$ cat src/rtl/input_scan_pkg.sv
// Shared types and helpers for the board input scan controller.
// Holds the button FSM state encoding, the board clock rate and the counter sizing helper.
// S_LO must stay at encoding 0 so that a cleared state register means "released".
package input_scan_pkg;

  // Board clock frequency the default debounce/hold/repeat counts are derived from.
  localparam int unsigned CLK_HZ = 100_000_000;

  // Per-channel button FSM states.
  typedef enum logic [1:0] {
    S_LO     = 2'd0,
    S_CHK_HI = 2'd1,
    S_HI     = 2'd2,
    S_CHK_LO = 2'd3
  } btn_state_t;

  // Width large enough to hold the largest of the three cycle counts.
  function automatic int unsigned cnt_width(input int unsigned deb,
                                            input int unsigned hold,
                                            input int unsigned rpt);
    int unsigned m;
    m = deb;
    if (hold > m) m = hold;
    if (rpt > m) m = rpt;
    if (m < 1) m = 1;
    return $clog2(m + 1);
  endfunction

endpackage

$ cat src/rtl/btn_debounce_ch.sv
// One push-button channel: 2-FF synchroniser, debounce FSM, press/release pulses, optional auto-repeat.
// Latency: a clean pin edge moves dbtn_o after DEBOUNCE_CYCLES+2 clock edges; pulses share that edge.
// Optional feature macro: INPUT_SCAN_AUTOREPEAT_EN (rpt_o tied low and no repeat counter when undefined).
module btn_debounce_ch
  import input_scan_pkg::*;
#(
  parameter int unsigned DEBOUNCE_CYCLES = 1_000_000,
  parameter int unsigned HOLD_CYCLES     = 50_000_000,
  parameter int unsigned REPEAT_CYCLES   = 10_000_000
) (
  input  logic clk_i,
  input  logic rst_i,
  input  logic btn_i,
  output logic dbtn_o,
  output logic press_o,
  output logic rel_o,
  output logic rpt_o
);

  localparam int unsigned CNT_W = cnt_width(DEBOUNCE_CYCLES, HOLD_CYCLES, REPEAT_CYCLES);
  localparam logic [CNT_W-1:0] CNT_MAX = '1;
  localparam logic [CNT_W-1:0] CNT_ONE = CNT_W'(1);
  localparam logic [CNT_W-1:0] DEB_C   = CNT_W'(DEBOUNCE_CYCLES);

  logic             s1_q, s2_q;
  btn_state_t       state_q, state_d;
  logic [CNT_W-1:0] cnt_q, cnt_d, cnt_inc;
  logic             dbtn_q, dbtn_d;
  logic             press_q, press_d;
  logic             rel_q, rel_d;

  // Two-stage synchroniser; only s2_q is seen by the FSM.
  always_ff @(posedge clk_i or posedge rst_i) begin
    if (rst_i) begin
      s1_q <= 1'b0;
      s2_q <= 1'b0;
    end else begin
      s1_q <= btn_i;
      s2_q <= s1_q;
    end
  end

  // Next-state logic: cnt holds the number of consecutive samples seen at the new level.
  always_comb begin
    state_d = state_q;
    cnt_d   = cnt_q;
    dbtn_d  = dbtn_q;
    press_d = 1'b0;
    rel_d   = 1'b0;
    cnt_inc = (cnt_q == CNT_MAX) ? cnt_q : cnt_q + CNT_ONE;
    unique case (state_q)
      S_LO: begin
        if (s2_q) begin
          if (DEBOUNCE_CYCLES <= 1) begin
            state_d = S_HI;
            dbtn_d  = 1'b1;
            press_d = 1'b1;
            cnt_d   = '0;
          end else begin
            state_d = S_CHK_HI;
            cnt_d   = CNT_ONE;
          end
        end
      end
      S_CHK_HI: begin
        if (!s2_q) begin
          state_d = S_LO;
          cnt_d   = '0;
        end else if (cnt_inc == DEB_C) begin
          state_d = S_HI;
          dbtn_d  = 1'b1;
          press_d = 1'b1;
          cnt_d   = '0;
        end else begin
          cnt_d = cnt_inc;
        end
      end
      S_HI: begin
        if (!s2_q) begin
          if (DEBOUNCE_CYCLES <= 1) begin
            state_d = S_LO;
            dbtn_d  = 1'b0;
            rel_d   = 1'b1;
            cnt_d   = '0;
          end else begin
            state_d = S_CHK_LO;
            cnt_d   = CNT_ONE;
          end
        end
      end
      S_CHK_LO: begin
        if (s2_q) begin
          state_d = S_HI;
          cnt_d   = '0;
        end else if (cnt_inc == DEB_C) begin
          state_d = S_LO;
          dbtn_d  = 1'b0;
          rel_d   = 1'b1;
          cnt_d   = '0;
        end else begin
          cnt_d = cnt_inc;
        end
      end
      default: begin
        state_d = S_LO;
        cnt_d   = '0;
        dbtn_d  = 1'b0;
      end
    endcase
  end

  // FSM state, debounce counter and registered level/pulse outputs.
  always_ff @(posedge clk_i or posedge rst_i) begin
    if (rst_i) begin
      state_q <= S_LO;
      cnt_q   <= '0;
      dbtn_q  <= 1'b0;
      press_q <= 1'b0;
      rel_q   <= 1'b0;
    end else begin
      state_q <= state_d;
      cnt_q   <= cnt_d;
      dbtn_q  <= dbtn_d;
      press_q <= press_d;
      rel_q   <= rel_d;
    end
  end

  assign dbtn_o  = dbtn_q;
  assign press_o = press_q;
  assign rel_o   = rel_q;

`ifdef INPUT_SCAN_AUTOREPEAT_EN
  localparam logic [CNT_W-1:0] HOLD_C = CNT_W'(HOLD_CYCLES);
  localparam logic [CNT_W-1:0] RPT_C  = CNT_W'(REPEAT_CYCLES);

  logic [CNT_W-1:0] rpt_cnt_q, rpt_cnt_d, rpt_inc;
  logic             rpt_first_q, rpt_first_d;
  logic             rpt_q, rpt_d;

  // Repeat timer: restarts on the press edge, first period HOLD, then REPEAT; dropping to S_LO wins.
  always_comb begin
    rpt_cnt_d   = rpt_cnt_q;
    rpt_first_d = rpt_first_q;
    rpt_d       = 1'b0;
    rpt_inc     = (rpt_cnt_q == CNT_MAX) ? rpt_cnt_q : rpt_cnt_q + CNT_ONE;
    if (state_d == S_LO) begin
      rpt_cnt_d   = '0;
      rpt_first_d = 1'b0;
    end else if (press_d) begin
      rpt_cnt_d   = '0;
      rpt_first_d = 1'b1;
    end else if (state_q == S_HI || state_q == S_CHK_LO) begin
      if (rpt_inc == (rpt_first_q ? HOLD_C : RPT_C)) begin
        rpt_d       = 1'b1;
        rpt_cnt_d   = '0;
        rpt_first_d = 1'b0;
      end else begin
        rpt_cnt_d = rpt_inc;
      end
    end
  end

  // Repeat timer registers and registered repeat pulse.
  always_ff @(posedge clk_i or posedge rst_i) begin
    if (rst_i) begin
      rpt_cnt_q   <= '0;
      rpt_first_q <= 1'b0;
      rpt_q       <= 1'b0;
    end else begin
      rpt_cnt_q   <= rpt_cnt_d;
      rpt_first_q <= rpt_first_d;
      rpt_q       <= rpt_d;
    end
  end

  assign rpt_o = rpt_q;
`else
  assign rpt_o = 1'b0;
`endif

endmodule

$ cat src/rtl/input_scan_ctrl.sv
// Board input front end: NUM_BTN debounced buttons with press/release/repeat pulses, NUM_SW synchronised switches.
// Latency: buttons DEBOUNCE_CYCLES+2 edges pin-to-output; switches 2 edges to SW_O, 3 to SW_LED_O.
// Optional feature macro: INPUT_SCAN_AUTOREPEAT_EN enables BTN_RPT_O; no backpressure, outputs are free-running.
module input_scan_ctrl
  import input_scan_pkg::*;
#(
  parameter int unsigned NUM_BTN         = 5,
  parameter int unsigned NUM_SW          = 16,
  parameter int unsigned DEBOUNCE_CYCLES = 1_000_000,
  parameter int unsigned HOLD_CYCLES     = 50_000_000,
  parameter int unsigned REPEAT_CYCLES   = 10_000_000
) (
  input  logic               CLK100_I,
  input  logic               RST_I,
  input  logic [NUM_BTN-1:0] BTN_I,
  input  logic [NUM_SW-1:0]  SW_I,
  output logic [NUM_BTN-1:0] DBTN_O,
  output logic [NUM_BTN-1:0] BTN_PRESS_O,
  output logic [NUM_BTN-1:0] BTN_REL_O,
  output logic [NUM_BTN-1:0] BTN_RPT_O,
  output logic [NUM_SW-1:0]  SW_O,
  output logic [NUM_SW-1:0]  SW_LED_O,
  output logic               SW_CHG_O
);

  // One independent debounce channel per button.
  for (genvar g = 0; g < NUM_BTN; g++) begin : g_btn
    btn_debounce_ch #(
      .DEBOUNCE_CYCLES (DEBOUNCE_CYCLES),
      .HOLD_CYCLES     (HOLD_CYCLES),
      .REPEAT_CYCLES   (REPEAT_CYCLES)
    ) u_ch (
      .clk_i   (CLK100_I),
      .rst_i   (RST_I),
      .btn_i   (BTN_I[g]),
      .dbtn_o  (DBTN_O[g]),
      .press_o (BTN_PRESS_O[g]),
      .rel_o   (BTN_REL_O[g]),
      .rpt_o   (BTN_RPT_O[g])
    );
  end

  logic [NUM_SW-1:0] sw_s1_q, sw_s2_q, sw_led_q;

  // Switch synchroniser plus the one-cycle-delayed LED copy used for change detection.
  always_ff @(posedge CLK100_I or posedge RST_I) begin
    if (RST_I) begin
      sw_s1_q  <= '0;
      sw_s2_q  <= '0;
      sw_led_q <= '0;
    end else begin
      sw_s1_q  <= SW_I;
      sw_s2_q  <= sw_s1_q;
      sw_led_q <= sw_s2_q;
    end
  end

  assign SW_O     = sw_s2_q;
  assign SW_LED_O = sw_led_q;
  // High exactly while the LED copy lags the synchronised bus, i.e. one cycle per change.
  assign SW_CHG_O = |(sw_s2_q ^ sw_led_q);

endmodule

$ cat config.mk
export PLATFORM = asap7
export DESIGN_NAME = input_scan_ctrl
export DESIGN_NICKNAME = d
export VERILOG_FILES = /design/src/rtl/input_scan_pkg.sv /design/src/rtl/btn_debounce_ch.sv /design/src/rtl/input_scan_ctrl.sv
export SDC_FILE = /design/constraint.sdc
export NUM_CORES = 1
export LEC_CHECK = 0
export BUFFER_PORTS_ARGS = -buffer_cell BUFx2_ASAP7_75t_R
export CORE_MARGIN = 1.5
export CORE_UTILIZATION = 45
export CORNER = BC
export CTS_BUF_LIST = BUFx2_ASAP7_75t_R
export DETAILED_ROUTE_END_ITERATION = 8
export REMOVE_ABC_BUFFERS = 1
export SLEW_MARGIN = 5
export SYNTH_ARGS = -nofsm -noshare
export SYNTH_HDL_FRONTEND = slang
export SYNTH_HIERARCHICAL = 1
export SYNTH_MINIMUM_KEEP_SIZE = 0
export SYNTH_SLANG_ARGS = --single-unit
$ cat constraint.sdc
# times in ps, capacitances in fF
create_clock -name CLK100_I -period 770 [get_ports CLK100_I]
set_input_delay 192.5 -clock CLK100_I [delete_from_list [all_inputs] [get_ports CLK100_I]]
set_output_delay 192.5 -clock CLK100_I [all_outputs]
set_load 0.5 [all_outputs]
# --- Yosys cells after proc, flatten, opt, wreduce, memory -nomap -nowiden ---
# Cells that the tools add are included.
word_totals:
  ff_bits: 213
  latchBits: 0
  ramBits: 0
  mem_bits_ro: 0
  out_inout_bits: 53
  wordCells: 255
  mem_count: 0
classes:
  addsub: 5
  mul: 0
  div_mod_pow: 0
  n_lt_le_gt_ge: 0
  n_eq_ne: 65
  shift: 0
  n_mux: 120
  bitwise_logic: 1
  reduce_logical: 26
ops:
  columns: ["cell", "count"]
  rows:
  - ["2-to-1 mux 26 bit", 30]
  - ["one-hot mux 26 bit (4 select lines)", 5]
  - ["adder 26 x 1 -> 26 bit (second input constant)", 5]
  - ["== test 26 x 20 -> 1 bit (second input constant)", 5]
  - ["== test 26 bit (second input constant)", 5]
  - ["2-to-1 mux 2 bit", 30]
  - ["2-to-1 mux 1 bit", 45]
  - ["!= test 2 x 1 -> 1 bit (second input constant)", 20]
  - ["one-hot mux 2 bit (4 select lines)", 5]
  - ["AND reduction 5 bit", 5]
  - ["== test 2 bit (second input constant)", 10]
  - ["!= test 2 bit (second input constant)", 10]
  - ["AND reduction 4 bit", 5]
  - ["OR reduction 16 bit", 1]
  - ["XOR 16 bit", 1]
  - ["!= test 3 x 1 -> 1 bit (second input constant)", 5]
  - ["!= test 3 bit (second input constant)", 5]
  - ["== test 2 x 1 -> 1 bit (second input constant)", 5]
  - ["zero test 2 bit", 5]
  - ["one-hot mux 1 bit (2 select lines)", 5]
  - ["AND reduction 2 bit", 5]
  - ["nonzero test 2 bit", 5]

# --- Longest topological paths before layout ---
# Gate-level depths: netlist of the first run.
depth:
  ltp_word: 6
  ltp_mapped: 11

# --- Hierarchy ---
# Netlist of the first run, hierarchy kept.
modules_own_cells:
  columns: ["mod", "instances", "cells_each", "area_per_inst_um2", "seq_area_each_um2"]
  rows:
  - ["btn_debounce_ch at g_btn[0].u_ch ...", 4, 255, 35.531, 12.510]
  - ["btn_debounce_ch at g_btn[4].u_ch", 1, 231, 32.455, 12.510]
  - ["input_scan_ctrl", 1, 119, 23.518, 18.196]

# --- Worst setup path before layout of the first run ---
# No wires, ideal clock.
synth_path:
  path_kind: "register -> output"
  start: "register sw_s2_q[0], in the netlist SW_O[0]"
  end: "output SW_CHG_O"
  t_arrival_ps: 137.4
  required_time_ps: 577.5
  path_slack_ps: 440.1
  path_stages_with_launch: 5
  path_cell_list: "DFFASRHQNx1 -> XOR2x1 -> OR4x1 -> OR5x1 -> OR3x2"
synth_between:
  elab_chain_len: 2
synth_lines:
  columns: ["element", "line_no", "text"]
  rows:
  - ["start, declared", "input_scan_ctrl.sv:43", "logic [NUM_SW-1:0] sw_s1_q, sw_s2_q, sw_led_q;"]
  - ["start signal, assigned", "input_scan_ctrl.sv:53", "sw_s2_q <= sw_s1_q;"]
  - ["XOR 16 bit", "input_scan_ctrl.sv:61", "assign SW_CHG_O = |(sw_s2_q ^ sw_led_q);"]
  - ["OR reduction 16 bit", "input_scan_ctrl.sv:61", null]
  - ["end, declared", "input_scan_ctrl.sv:23", "output logic SW_CHG_O"]
# Every way passes these cells.

# --- Worst setup path after layout of the first run ---
# Ends and elaborated chain as after synthesis.

==> results of run 1 <==
[synth_stat cells, types with 5 or more instances]
master       instances  area [sq um]
AO32x1               8         0.933
OAI22x1             64          9.33
AND2x2              71          6.21
AO21x1              85          7.44
OA211x2             24          2.80
BUFx6f              14          2.04
DFFASRHQNx1        213          80.7
TIELOx1              5         0.219
AND3x1              18          1.57
OR3x1               84          7.35
BUFx3                9         0.787
AND4x1              19          1.94
INVx1              154          6.74
XOR2x2              48          7.70
BUFx2               50          3.65
OR5x1               38          4.43
NAND2x1             34          2.97
AOI211x1             5         0.875
XNOR2x2             61          9.78
OAI21x1             54          6.30
NAND3x1              5         0.802
OR2x2               44          3.85
OR4x1               77          7.86
AO221x1             16          2.33
OA21x2              48          4.90
AND5x1              17          1.98
NOR2x1              41          3.59
AOI21x1             16          1.87
TIEHIx1              6         0.262
NOR3x1              25          4.01
[registers in the layout (all words and copies together) (netlist names)]
signal	flops
SW_O	16
sw_s1_q	16
SW_LED_O	16
g_btn.u_ch/cnt_q	130
g_btn.u_ch/s2_q	5
g_btn.u_ch/s1_q	5
g_btn.u_ch/state_q	10
g_btn.u_ch/rel_o	5
g_btn.u_ch/dbtn_o	5
g_btn.u_ch/press_o	5
[through the flow]
stage | instances | power [mW] | utilization, %
after detailed placement | 1728 | 0.351 | 48.3
after floorplan | 1503 | 0.337 | -
after global routing | 1793 | 0.623 | 49.3
after CTS | 1793 | 0.601 | 49.3
final | 1793 | 0.593 | 49.3
after global placement | 1728 | 0.351 | 48.3
[power groups by stage]
stage / clock network, mW / logic [mW] / registers [mW]
5_1_grt: 0.274 / 0.0683 / 0.280
4_1_cts: 0.258 / 0.0641 / 0.280
3_5_place_dp: 0 / 0.0640 / 0.287
2_1_floorplan: 0 / 0.0510 / 0.286
3_3_place_gp: 0 / 0.0638 / 0.287
6_report: 0.250 / 0.0639 / 0.280
[cell families after synthesis]
| kind of cell | Yosys count | synth area share [%] |
|---|---|---|
| compound gates | 326 | 19.0 |
| buf+inv | 228 | 6.73 |
| xor+xnor | 116 | 9.44 |
| flops | 213 | 40.8 |
| other cells | 11 | 0.243 |
| simple gates | 476 | 23.9 |
[worst paths after layout]
path,endpoint,cells past startpoint,start,slack [ps]
max reg2reg,g_btn[3].u_ch/cnt_q[15],7,g_btn[3].u_ch/cnt_q[0],384
max in group asynchronous,g_btn[3].u_ch/cnt_q[16],2,RST_I,537
min in group asynchronous,sw_s1_q[9],3,RST_I,161
max,SW_CHG_O,5,SW_O[0],345
min,SW_O[5],1,sw_s1_q[5],27
min reg2reg,SW_O[5],1,sw_s1_q[5],27
[layer usage]
metal | up-vias | wire (microns) | global-route usage (%)
M7 | - | 0 | 0
M6 | 0 | 0 | 0
M5 | 0 | 75 | 1.41
M4 | 65 | 368 | 2.20
M3 | 738 | 1870 | 15.6
M2 | 7820 | 1670 | 20.8
M1 | 5122 | - | -
[final cells by class]
cell class | count | area, sq um
clock inverters | 10 | 0.583
well taps | 154 | 4.49
flip-flops and latches | 213 | 80.7
clock buffers | 55 | 4.01
inverters | 154 | 6.74
fillers | 2229 | 221
repair buffers | 71 | 5.19
tie cells | 218 | 9.54
multi-input cells | 918 | 104
==> reports/metrics.yaml, run 1 <==
run_status:
  status: "finished, final reports clean"
layout:
  layout_common_cells: "DFFASRHQNx1, TIEHIx1, INVx1"
  fin_area_sq_um: 215
  final_nets: 1637
  syn2layout_area_growth_pct: 8.45
  diodes: 0
  drive_gt1_share_pct: 26.6
global_route:
  grt_pass1_vias: 12125
  grt_pass1_wl_mm: 6.33
  grt_max_degree: 49
  grt_usage_pct: 8.15
  grt.overflow.total: 0
power:
  p_comb_share_pct: 10.8
  ir_worst_vdd_uv: 1270
  p_leak_nw: 106
  p_seq_share_pct: 47.1
  intPower_mw: 0.386
  swShare_pct: 34.9
  p_per_area_nw_per_um2: 2760
  clock_power_share_pct: 42.1
  p_sw_mw: 0.207
synthesis:
  yosysSeqAreaShare_pct: 40.8
  synth_seq_cells: 213
  yosys_warnings: 37
  synth_cell_type_count: 38
  async_flop_share_pct: 100
  netlist_instances: 1370
  synth_area_sq_um: 198
  syn_area_per_cell_sq_um: 0.145
  ys.flop_type: "DFFASRHQNx1"
place:
  place_ws_ps: 395
  gp_congestion: 0.572
  place_hpwl_mm: 2.89
  io_buffers: 70
  postPlaceCellArea_sq_um: 210
die:
  die_w_microns: 24.0
  dieArea_sq_um: 575
  ios: 76
  start_util_pct: 45.5
  coreArea_sq_um: 436
  rows: 77
  die_h_microns: 24.0
worst_setup_path:
  arrival_ps: 232
  cp_data_required_time_ps: 578
  slowest_delay_ps: 49
  crit_family: "simple AND/OR/NAND/NOR gates"
  cp_num_buf_inv: 1
  endpoint_kind: "output port"
  worstSetupPathType: "flip-flop to output port"
  critPathLaunchType: "flip-flop"
  path_cells: "XOR2x1 -> OR4x1 -> OR5x1 -> OR3x2 -> BUFx2"
  cp_max_fo: 2
  cpMaxStageDelayCell: "DFFASRHQNx1"
timing:
  setup_tns_ps: 0
  timing.slew.headroom_pct: 29.9
  fmax_ghz: 2.35
  holdWs_ps: 26.8
  skew_ps: 6.35
  worst_slack_ps: 345
  grt_setup_unrepaired: "false"
  slew_viol_final: 0
  timing.final.crit_share_pct: 55.2
  hold_viol_final: 0
  fin_crit_ps: 425
  max_slew.worst_pin.slew_ps: 224
  setup_viol: 0
detailed_routing:
  dr.first_iter.drc_count: 291
  drc: 0
  vias_per_cell: 7.67
  route.detailed.wl_per_inst_microns: 2.22
  dr.pass1.iters: 4
  ant_nets: 0
  routed_wl_mm: 3.98
  via_count: 13745
clocking:
  tritoncts: "built"
  post_cts_resized: 0
  cts_setup_buffers: 0
  worstSkewPairLatency_ps: 70
  cts_root_buf: "BUFx2"
  cts_buffers: 38
  cts_max_level: 2
  clock-sinks: 213
  clock_path_buffers: 3
  hold_buffers: 0
  clk_pin_slew_worst_paths_ps: 19
hold_path:
  hold_path.class: "flip-flop to flip-flop"
run:
  maxCapViolations: 0
(Power assumes the default switching activity.)
==> inputs of run 2 (changes only) <==
--- a/config.mk
+++ b/config.mk
@@ -5,12 +5,14 @@
 export SDC_FILE = /design/constraint.sdc
 export NUM_CORES = 1
 export LEC_CHECK = 0
+export ABC_AREA = 1
 export BUFFER_PORTS_ARGS = -buffer_cell BUFx2_ASAP7_75t_R
 export CORE_MARGIN = 1.5
 export CORE_UTILIZATION = 45
 export CORNER = BC
 export CTS_BUF_LIST = BUFx2_ASAP7_75t_R
 export DETAILED_ROUTE_END_ITERATION = 8
+export PLACE_DENSITY = 0.66
 export REMOVE_ABC_BUFFERS = 1
 export SLEW_MARGIN = 5
 export SYNTH_ARGS = -nofsm -noshare
==> constraint.sdc (replaced) <==
# times in ps, capacitances in fF
create_clock -name CLK100_I -period 380 [get_ports CLK100_I]
set_input_delay 95 -clock CLK100_I [delete_from_list [all_inputs] [get_ports CLK100_I]]
set_output_delay 95 -clock CLK100_I [all_outputs]
set_load 0.5 [all_outputs]
==> run 2 against run 1 <==
Compared with the run above:
- clock power up 110%
- worst setup slack worse by 320 ps
- clock skew up 3.2 ps
- total power up 120%
- critical path type is now flip-flop to flip-flop
- critical endpoint is now g_btn[2].u_ch/cnt_q[12]
- highest routed layer unchanged
==> reports/metrics.yaml, run 2 <==
clocking:
  clock-sinks: 213  # unchanged
  cts_max_level: 2  # unchanged
  cts_buffers: 41  # was 38
  cts_setup_buffers: 0  # unchanged
  worstSkewPairLatency_ps: 78  # was 70 ps
  cts_root_buf: "BUFx2"  # unchanged
  clock_path_buffers: 3  # unchanged
  tritoncts: "built"  # unchanged
  post_cts_resized: 0  # unchanged
  clk_pin_slew_worst_paths_ps: 20  # was 19 ps
  hold_buffers: 0  # unchanged
synthesis:
  yosys.cell_count.top_type: "NOR2x1"  # was DFFASRHQNx1
  synth_seq_cells: 213  # unchanged
  synth_cell_type_count: 31  # was 38
  async_flop_share_pct: 100  # unchanged
  netlist_instances: 1911  # was 1370
  synth_top_cells_by_count: "NOR2x1, INVx1, NAND2x1"  # was DFFASRHQNx1, INVx1, AO21x1
  synth.top_cells.by_area: "DFFASRHQNx1, NOR2x1, NAND2x1"  # was DFFASRHQNx1, XNOR2x2, OAI22x1
  synth_area_sq_um: 241  # was 198 sq um
  yosysSeqAreaShare_pct: 33.5  # was 40.8%
  syn_area_per_cell_sq_um: 0.126  # was 0.145 sq um
  post-synth-top-area-fraction_pct: 33.5  # was 40.8%
  yosys_warnings: 37  # unchanged
  synth_top_area_cell: "DFFASRHQNx1"  # unchanged
  ys.flop_type: "DFFASRHQNx1"  # unchanged
worst_setup_path:
  slowest_delay_ps: 58  # was 49 ps
  r2r-start: "g_btn[2].u_ch/cnt_q[0]"  # was g_btn[3].u_ch/cnt_q[0]
  r2r-end: "g_btn[2].u_ch/cnt_q[12]"  # was g_btn[3].u_ch/cnt_q[15]
  worstSetupPathType: "flip-flop to flip-flop"  # was flip-flop to output port
  endpoint_kind: "flip-flop"  # was output port
  cp_max_fo: 22  # was 2
  endpoint: "g_btn[2].u_ch/cnt_q[12]"  # was SW_CHG_O
  critPathLaunchType: "flip-flop"  # unchanged
  path_depth: 12  # was 5
  cp-startpoint: "g_btn[2].u_ch/cnt_q[0]"  # was SW_O[0]
  cpMaxStageDelayCell: "DFFASRHQNx1"  # unchanged
  crit_family: "simple AND/OR/NAND/NOR gates"  # unchanged
  cp_data_required_time_ps: 439  # was 578 ps
  rr_worst_depth: 12  # was 7
  r2r_slack_ps: 29  # was 384 ps
  path_cells: "NOR2x2 -> NAND2x2 -> NOR2x2 -> NAND2x2 -> NOR2x2 -> AOI21x1 -> NOR2x1 -> NAND2x1 -> NOR3x1 -> NAND3x1 -> NAND2x2 -> OAI21x1"  # was XOR2x1 -> OR4x1 -> OR5x1 -> OR3x2 -> BUFx2
  arrival_ps: 410  # was 232 ps
  cp_num_buf_inv: 0  # was 1
die:
  start_util_pct: 45.4  # was 45.5%
  die_h_microns: 26.1  # was 24.0 microns
  coreArea_sq_um: 530  # was 436 sq um
  rows: 85  # was 77
  dieArea_sq_um: 683  # was 575 sq um
  die_w_microns: 26.1  # was 24.0 microns
  ios: 76  # unchanged
global_route:
  grt_max_degree: 34  # was 49
  grt_usage_pct: 8.57  # was 8.15%
  grt_pass1_wl_mm: 7.60  # was 6.33 mm
  grt_pass1_vias: 14823  # was 12125
  grt.overflow.total: 0  # unchanged
timing:
  setup_viol: 0  # unchanged
  skew_ps: 9.51  # was 6.35 ps
  hold_viol_final: 0  # unchanged
  timing.final.crit_share_pct: 92.3
  timing.slew.headroom_pct: 28.0  # was 29.9%
  fmax_ghz: 2.85
  slew_viol_final: 0  # unchanged
  holdWs_ps: 14.0  # was 26.8 ps
  fin_crit_ps: 351
  setup_tns_ps: 0  # unchanged
  max_slew.worst_pin.slew_ps: 231  # was 224 ps
  grt_setup_unrepaired: "false"  # unchanged
hold_path:
  hold_path_depth: 1  # unchanged
  hold_path.class: "primary input to flip-flop"  # was flip-flop to flip-flop
power:
  clock_power_share_pct: 41.2  # was 42.1%
  p_seq_share_pct: 44.2  # was 47.1%
  ir_worst_vdd_uv: 1350  # was 1270 uV
  intPower_mw: 0.797  # was 0.386 mW
  p_sw_mw: 0.484  # was 0.207 mW
  p_comb_share_pct: 14.6  # was 10.8%
  swShare_pct: 37.8  # was 34.9%
  p_per_area_nw_per_um2: 4910  # was 2760 nW/um^2
  p_leak_nw: 130  # was 106 nW
place:
  io_buffers: 70  # unchanged
  place_hpwl_mm: 3.73  # was 2.89 mm
  gp_congestion: 0.584  # was 0.572
detailed_routing:
  routed_wl_mm: 4.79  # was 3.98 mm
  ant_nets: 0  # unchanged
  vias_per_cell: 6.62  # was 7.67
  route.detailed.wl_per_inst_microns: 2.00  # was 2.22 microns
  dr.first_iter.drc_count: 242  # was 291
  via_count: 15849  # was 13745
  drc: 0  # unchanged
  dr.pass1.iters: 4  # unchanged
run_status:
  status: "finished, final reports clean"  # unchanged
layout:
  nFillCells: 2853  # was 2229
  largest_reg_flops: 130  # unchanged
  drive_gt1_share_pct: 14.8  # was 26.6%
  syn2layout_area_growth_pct: 8.26  # was 8.45%
  final_nets: 2221  # was 1637
  layout_common_cells: "NOR2x1, INVx1, NAND2x1"  # was DFFASRHQNx1, TIEHIx1, INVx1
  diodes: 0  # unchanged
  final_common_cell: "NOR2x1"
  top_register: "g_btn.u_ch/cnt_q"  # unchanged
run:
  maxCapViolations: 0  # unchanged
run 2: cell count changes in the layout (fill, tap and decap cells not counted), moves of 53 or more:
cell and change:
NOR2x1 +320, NAND2x1 +292, INVx1 +174, OAI21x1 +128
OR3x1 -84, AO21x1 -71, XNOR2x2 -57, OAI22x1 -56
NAND3x1 +53
run 2: power by group through the flow:
| stage | Clock [mW] | Sequential [mW] | Combinational, mW |
|---|---|---|---|
| 5_1_grt | 0.577 | 0.567 | 0.198 |
| 2_1_floorplan | 0 | 0.580 | 0.153 |
| 3_5_place_dp | 0 | 0.582 | 0.187 |
| 6_report | 0.528 | 0.566 | 0.187 |
| 4_1_cts | 0.542 | 0.567 | 0.187 |
| 3_3_place_gp | 0 | 0.581 | 0.186 |
run 2: area by class of cell:
class                           instances  area [sq um]  share of cell area, %
Multi-Input combinational cell       1307           139                   53.4
Sequential cell                       213          80.7                   31.0
Inverter                              329          14.4                   5.53
Tie cell                              218          9.54                   3.66
Timing Repair Buffer                   88          6.91                   2.65
Tap cell                              170          4.96                   1.90
Clock buffer                           52          3.79                   1.45
Clock inverter                         18          1.08                  0.414
run 2: layer usage:
layer	track usage (%)	vias to the layer above	routed length [microns]
M1	-	6209	-
M2	19.5	8898	1840
M3	18.3	643	2450
M4	2.25	99	396
M5	1.53	0	105
M6	0	0	0
M7	0	-	0
run 2: cell families (layout without fill, tap and decap cells):
logic type / Yosys count / count (layout) / share of synthesized area, %
flip-flops: 213 / 213 / 33.5
other: 11 / 218 / 0.200
AND/OR/NAND/NOR: 942 / 942 / 38.4
buffers and inverters: 380 / 487 / 8.43
XOR/XNOR: 93 / 93 / 6.29
AO/OA/AOI/OAI: 272 / 272 / 13.2
run 2: how the worst min path moves through the flow:
stage | end | startpoint | slack [ps]
floorplan | SW_O[0] | sw_s1_q[0] | 31
global placement | SW_O[10] | sw_s1_q[10] | 31
detailed placement | g_btn[2].u_ch/s2_q | g_btn[2].u_ch/s1_q | 31
CTS | sw_s1_q[8] | SW_I[8] | 7
global route | sw_s1_q[10] | SW_I[10] | 2
finish | sw_s1_q[10] | SW_I[10] | 14
run 2: worst register-to-register path: stages, from the launching register on:
cell         delay [ps]
DFFASRHQNx1          58
NOR2x2               22
NAND2x2              25
NOR2x2               20
NAND2x2              19
NOR2x2               29
AOI21x1              34
NOR2x1               17
NAND2x1              14
NOR3x1               12
NAND3x1              20
NAND2x2              39
OAI21x1              25
run 2: stage by stage:
step	cells	total power [mW]	area (sq um)	worst slack [ps]	util, %
detailed placement	2325	0.769	256	37.6	48.2
global route	2395	1.34	261	20.4	49.2
floorplan	2067	0.733	244	16.7	-
global placement	2325	0.767	256	41.1	48.2
finish	2395	1.28	261	29.4	49.2
CTS	2395	1.30	261	33.5	49.2
==> inputs of run 3 (changes only) <==
--- a/config.mk
+++ b/config.mk
@@ -7,12 +7,14 @@
 export LEC_CHECK = 0
 export ABC_AREA = 1
 export BUFFER_PORTS_ARGS = -buffer_cell BUFx2_ASAP7_75t_R
+export CELL_PAD_IN_SITES_DETAIL_PLACEMENT = 1
+export CELL_PAD_IN_SITES_GLOBAL_PLACEMENT = 1
 export CORE_MARGIN = 1.5
-export CORE_UTILIZATION = 45
+export CORE_UTILIZATION = 46
 export CORNER = BC
 export CTS_BUF_LIST = BUFx2_ASAP7_75t_R
 export DETAILED_ROUTE_END_ITERATION = 8
-export PLACE_DENSITY = 0.66
+export PLACE_DENSITY_LB_ADDON = 0.1
 export REMOVE_ABC_BUFFERS = 1
 export SLEW_MARGIN = 5
 export SYNTH_ARGS = -nofsm -noshare
==> run 3 against run 2 <==
Compared with the run above:
- die area shrank 1.9%
- clock-buffer cell count is the same
- via count up 2.5%
- clock skew shrank 2.9 ps
- critical path type unchanged
==> reports/metrics.yaml, run 3 (synthesis gave the netlist of run 2 again) <==
layout:
  final_common_cell: "NOR2x1"  # unchanged
  largest_reg_flops: 130  # unchanged
  drive_gt1_share_pct: 14.5  # was 14.8%
  diodes: 0  # unchanged
  top_register: "g_btn.u_ch/cnt_q"  # unchanged
  nFillCells: 3752  # was 2853
  final_nets: 2221  # unchanged
  final_cells: 2384  # was 2395
  syn2layout_area_growth_pct: 7.99  # was 8.26%
  layout_common_cells: "NOR2x1, INVx1, NAND2x1"  # unchanged
  post-route-util_pct: 50.2  # was 49.2%
timing:
  fmax_ghz: 2.83  # was 2.85 GHz
  slew_viol_final: 0  # unchanged
  grt_setup_unrepaired: "false"  # unchanged
  setup_viol: 0  # unchanged
  setup_tns_ps: 0  # unchanged
  timing.final.crit_share_pct: 93.0  # was 92.3%
  skew_ps: 6.59  # was 9.51 ps
  timing.slew.headroom_pct: 31.0  # was 28.0%
  hold_viol_final: 0  # unchanged
  worst_slack_ps: 26.7  # was 29.4 ps
  max_slew.worst_pin.slew_ps: 221  # was 231 ps
  fin_crit_ps: 353  # was 351 ps
clocking:
  post_cts_resized: 0  # unchanged
  tritoncts: "built"  # unchanged
  worstSkewPairLatency_ps: 73  # was 78 ps
  cts_max_level: 2  # unchanged
  clock_path_buffers: 3  # unchanged
  clk_pin_slew_worst_paths_ps: 19  # was 20 ps
  clock-sinks: 213  # unchanged
  cts_root_buf: "BUFx2"  # unchanged
  cts_setup_buffers: 0  # unchanged
  cts_buffers: 40  # was 41
  hold_buffers: 0  # unchanged
detailed_routing:
  m3_length_mm: 2.49  # was 2.45 mm
  vias_per_cell: 6.81  # was 6.62
  dr.pass1.iters: 3  # was 4
  routed_wl_mm: 5.31  # was 4.79 mm
  drc: 0  # unchanged
  ant_nets: 0  # unchanged
  route.m4.wl_microns: 337  # was 396 microns
  drt-m2-wl_mm: 2.36  # was 1.84 mm
  dr.first_iter.drc_count: 318  # was 242
  route.detailed.wl_per_inst_microns: 2.23  # was 2.00 microns
  via_count: 16239  # was 15849
worst_setup_path:
  worstSetupPathType: "flip-flop to flip-flop"  # unchanged
  arrival_ps: 408  # was 410 ps
  rr_worst_depth: 12  # unchanged
  r2r-end: "g_btn[0].u_ch/cnt_q[6]"  # was g_btn[2].u_ch/cnt_q[12]
  r2r-start: "g_btn[0].u_ch/cnt_q[4]"  # was g_btn[2].u_ch/cnt_q[0]
  cp_data_required_time_ps: 434  # was 439 ps
  endpoint_kind: "flip-flop"  # unchanged
  r2r_slack_ps: 27  # was 29 ps
  cp_max_fo: 22  # unchanged
  critPathLaunchType: "flip-flop"  # unchanged
run:
  maxCapViolations: 0  # unchanged
die:
  rows: 84  # was 85
  ios: 76  # unchanged
  coreArea_sq_um: 518  # was 530 sq um
  die_w_microns: 25.9  # was 26.1 microns
  die_h_microns: 25.9  # was 26.1 microns
  dieArea_sq_um: 670  # was 683 sq um
  start_util_pct: 46.5  # was 45.4%
hold_path:
  hold_path.class: "primary input to flip-flop"  # unchanged
  hold_start: "SW_I[5]"  # was SW_I[10]
  hold_end: "sw_s1_q[5]"  # was sw_s1_q[10]
  hold_path_depth: 1  # unchanged
power:
  p_leak_nw: 130  # about the same
  p_total_mw: 1.26  # was 1.28 mW
  p_per_area_nw_per_um2: 4830  # was 4910 nW/um^2
  ir_worst_vdd_uv: 1750  # was 1350 uV
global_route:
  grt_usage_pct: 9.58  # was 8.57%
  grt_pass1_wl_mm: 8.32  # was 7.60 mm
  grt_max_degree: 34  # unchanged
  grt.overflow.total: 0  # unchanged
  grt_pass1_vias: 15431  # was 14823
run_status:
  status: "finished, final reports clean"  # unchanged
place:
  place_ws_ps: 30.8  # was 37.6 ps
  gp_congestion: 0.592  # was 0.584
  place_hpwl_mm: 4.15  # was 3.73 mm
  dp.cells: 2324  # was 2325
  io_buffers: 70  # unchanged
run 3: worst max-delay path by stage:
| stage | cells after the start | slack, ps | endpoint | start |
|---|---|---|---|---|
| 3_3_place_gp | 13 | 35 | g_btn[2].u_ch/cnt_q[2] | g_btn[2].u_ch/cnt_q[0] |
| 3_5_place_dp | 13 | 31 | g_btn[2].u_ch/cnt_q[16] | g_btn[2].u_ch/cnt_q[0] |
| 6_report | 12 | 27 | g_btn[0].u_ch/cnt_q[6] | g_btn[0].u_ch/cnt_q[4] |
| 5_1_grt | 13 | 13 | g_btn[2].u_ch/cnt_q[17] | g_btn[2].u_ch/cnt_q[0] |
| 4_1_cts | 13 | 29 | g_btn[2].u_ch/cnt_q[2] | g_btn[2].u_ch/cnt_q[0] |
| 2_1_floorplan | 11 | 17 | g_btn[4].u_ch/cnt_q[10] | g_btn[4].u_ch/cnt_q[0] |
run 3: cell type report:
type                    instances  area, sq um  area share (%)
tie cells                     218         9.54            3.67
flip-flops and latches        213         80.7            31.0
multi-input cells            1307          139            53.6
clock inverters                 8        0.467           0.179
clock buffers                  52         3.79            1.46
repair buffers                 89         6.94            2.67
well taps                     168         4.90            1.88
inverters                     329         14.4            5.54
run 3: report_power, final:
| part | switching (mW) | total, mW | internal (mW) |
|---|---|---|---|
| sequential | 0.0214 | 0.566 | 0.545 |
| combinational | 0.130 | 0.189 | 0.0590 |
| clock | 0.316 | 0.500 | 0.184 |
| total | 0.467 | 1.26 | 0.788 |
run 3: metrics by stage:
step	instance area [sq um]	hold WS [ps]
after floorplan	244	30.8
after CTS	260	11.9
final	260	19.0
after detailed placement	256	31.3
after global routing	260	6.84
after global placement	256	30.9
run 3: worst max-delay path: stages (launching register included):
cell         delay (ps)
DFFASRHQNx1          62
NOR2x1               25
NAND2x1              18
NOR2x2               15
NAND2x2              21
NOR2x2               29
AOI21x1              31
NOR2x1               16
NAND2x1              15
NOR3x1               12
NAND3x1              20
NAND2x2              38
OAI21x1              18
run 3: layer usage:
metal	global-route usage, %	part of all wire, %	up-vias
M1	-	-	6200
M2	24.6	44	9348
M3	18.6	47	592
M4	1.68	6.3	99
M5	1.89	2.2	0
M6	0	0	0
M7	0	0	-
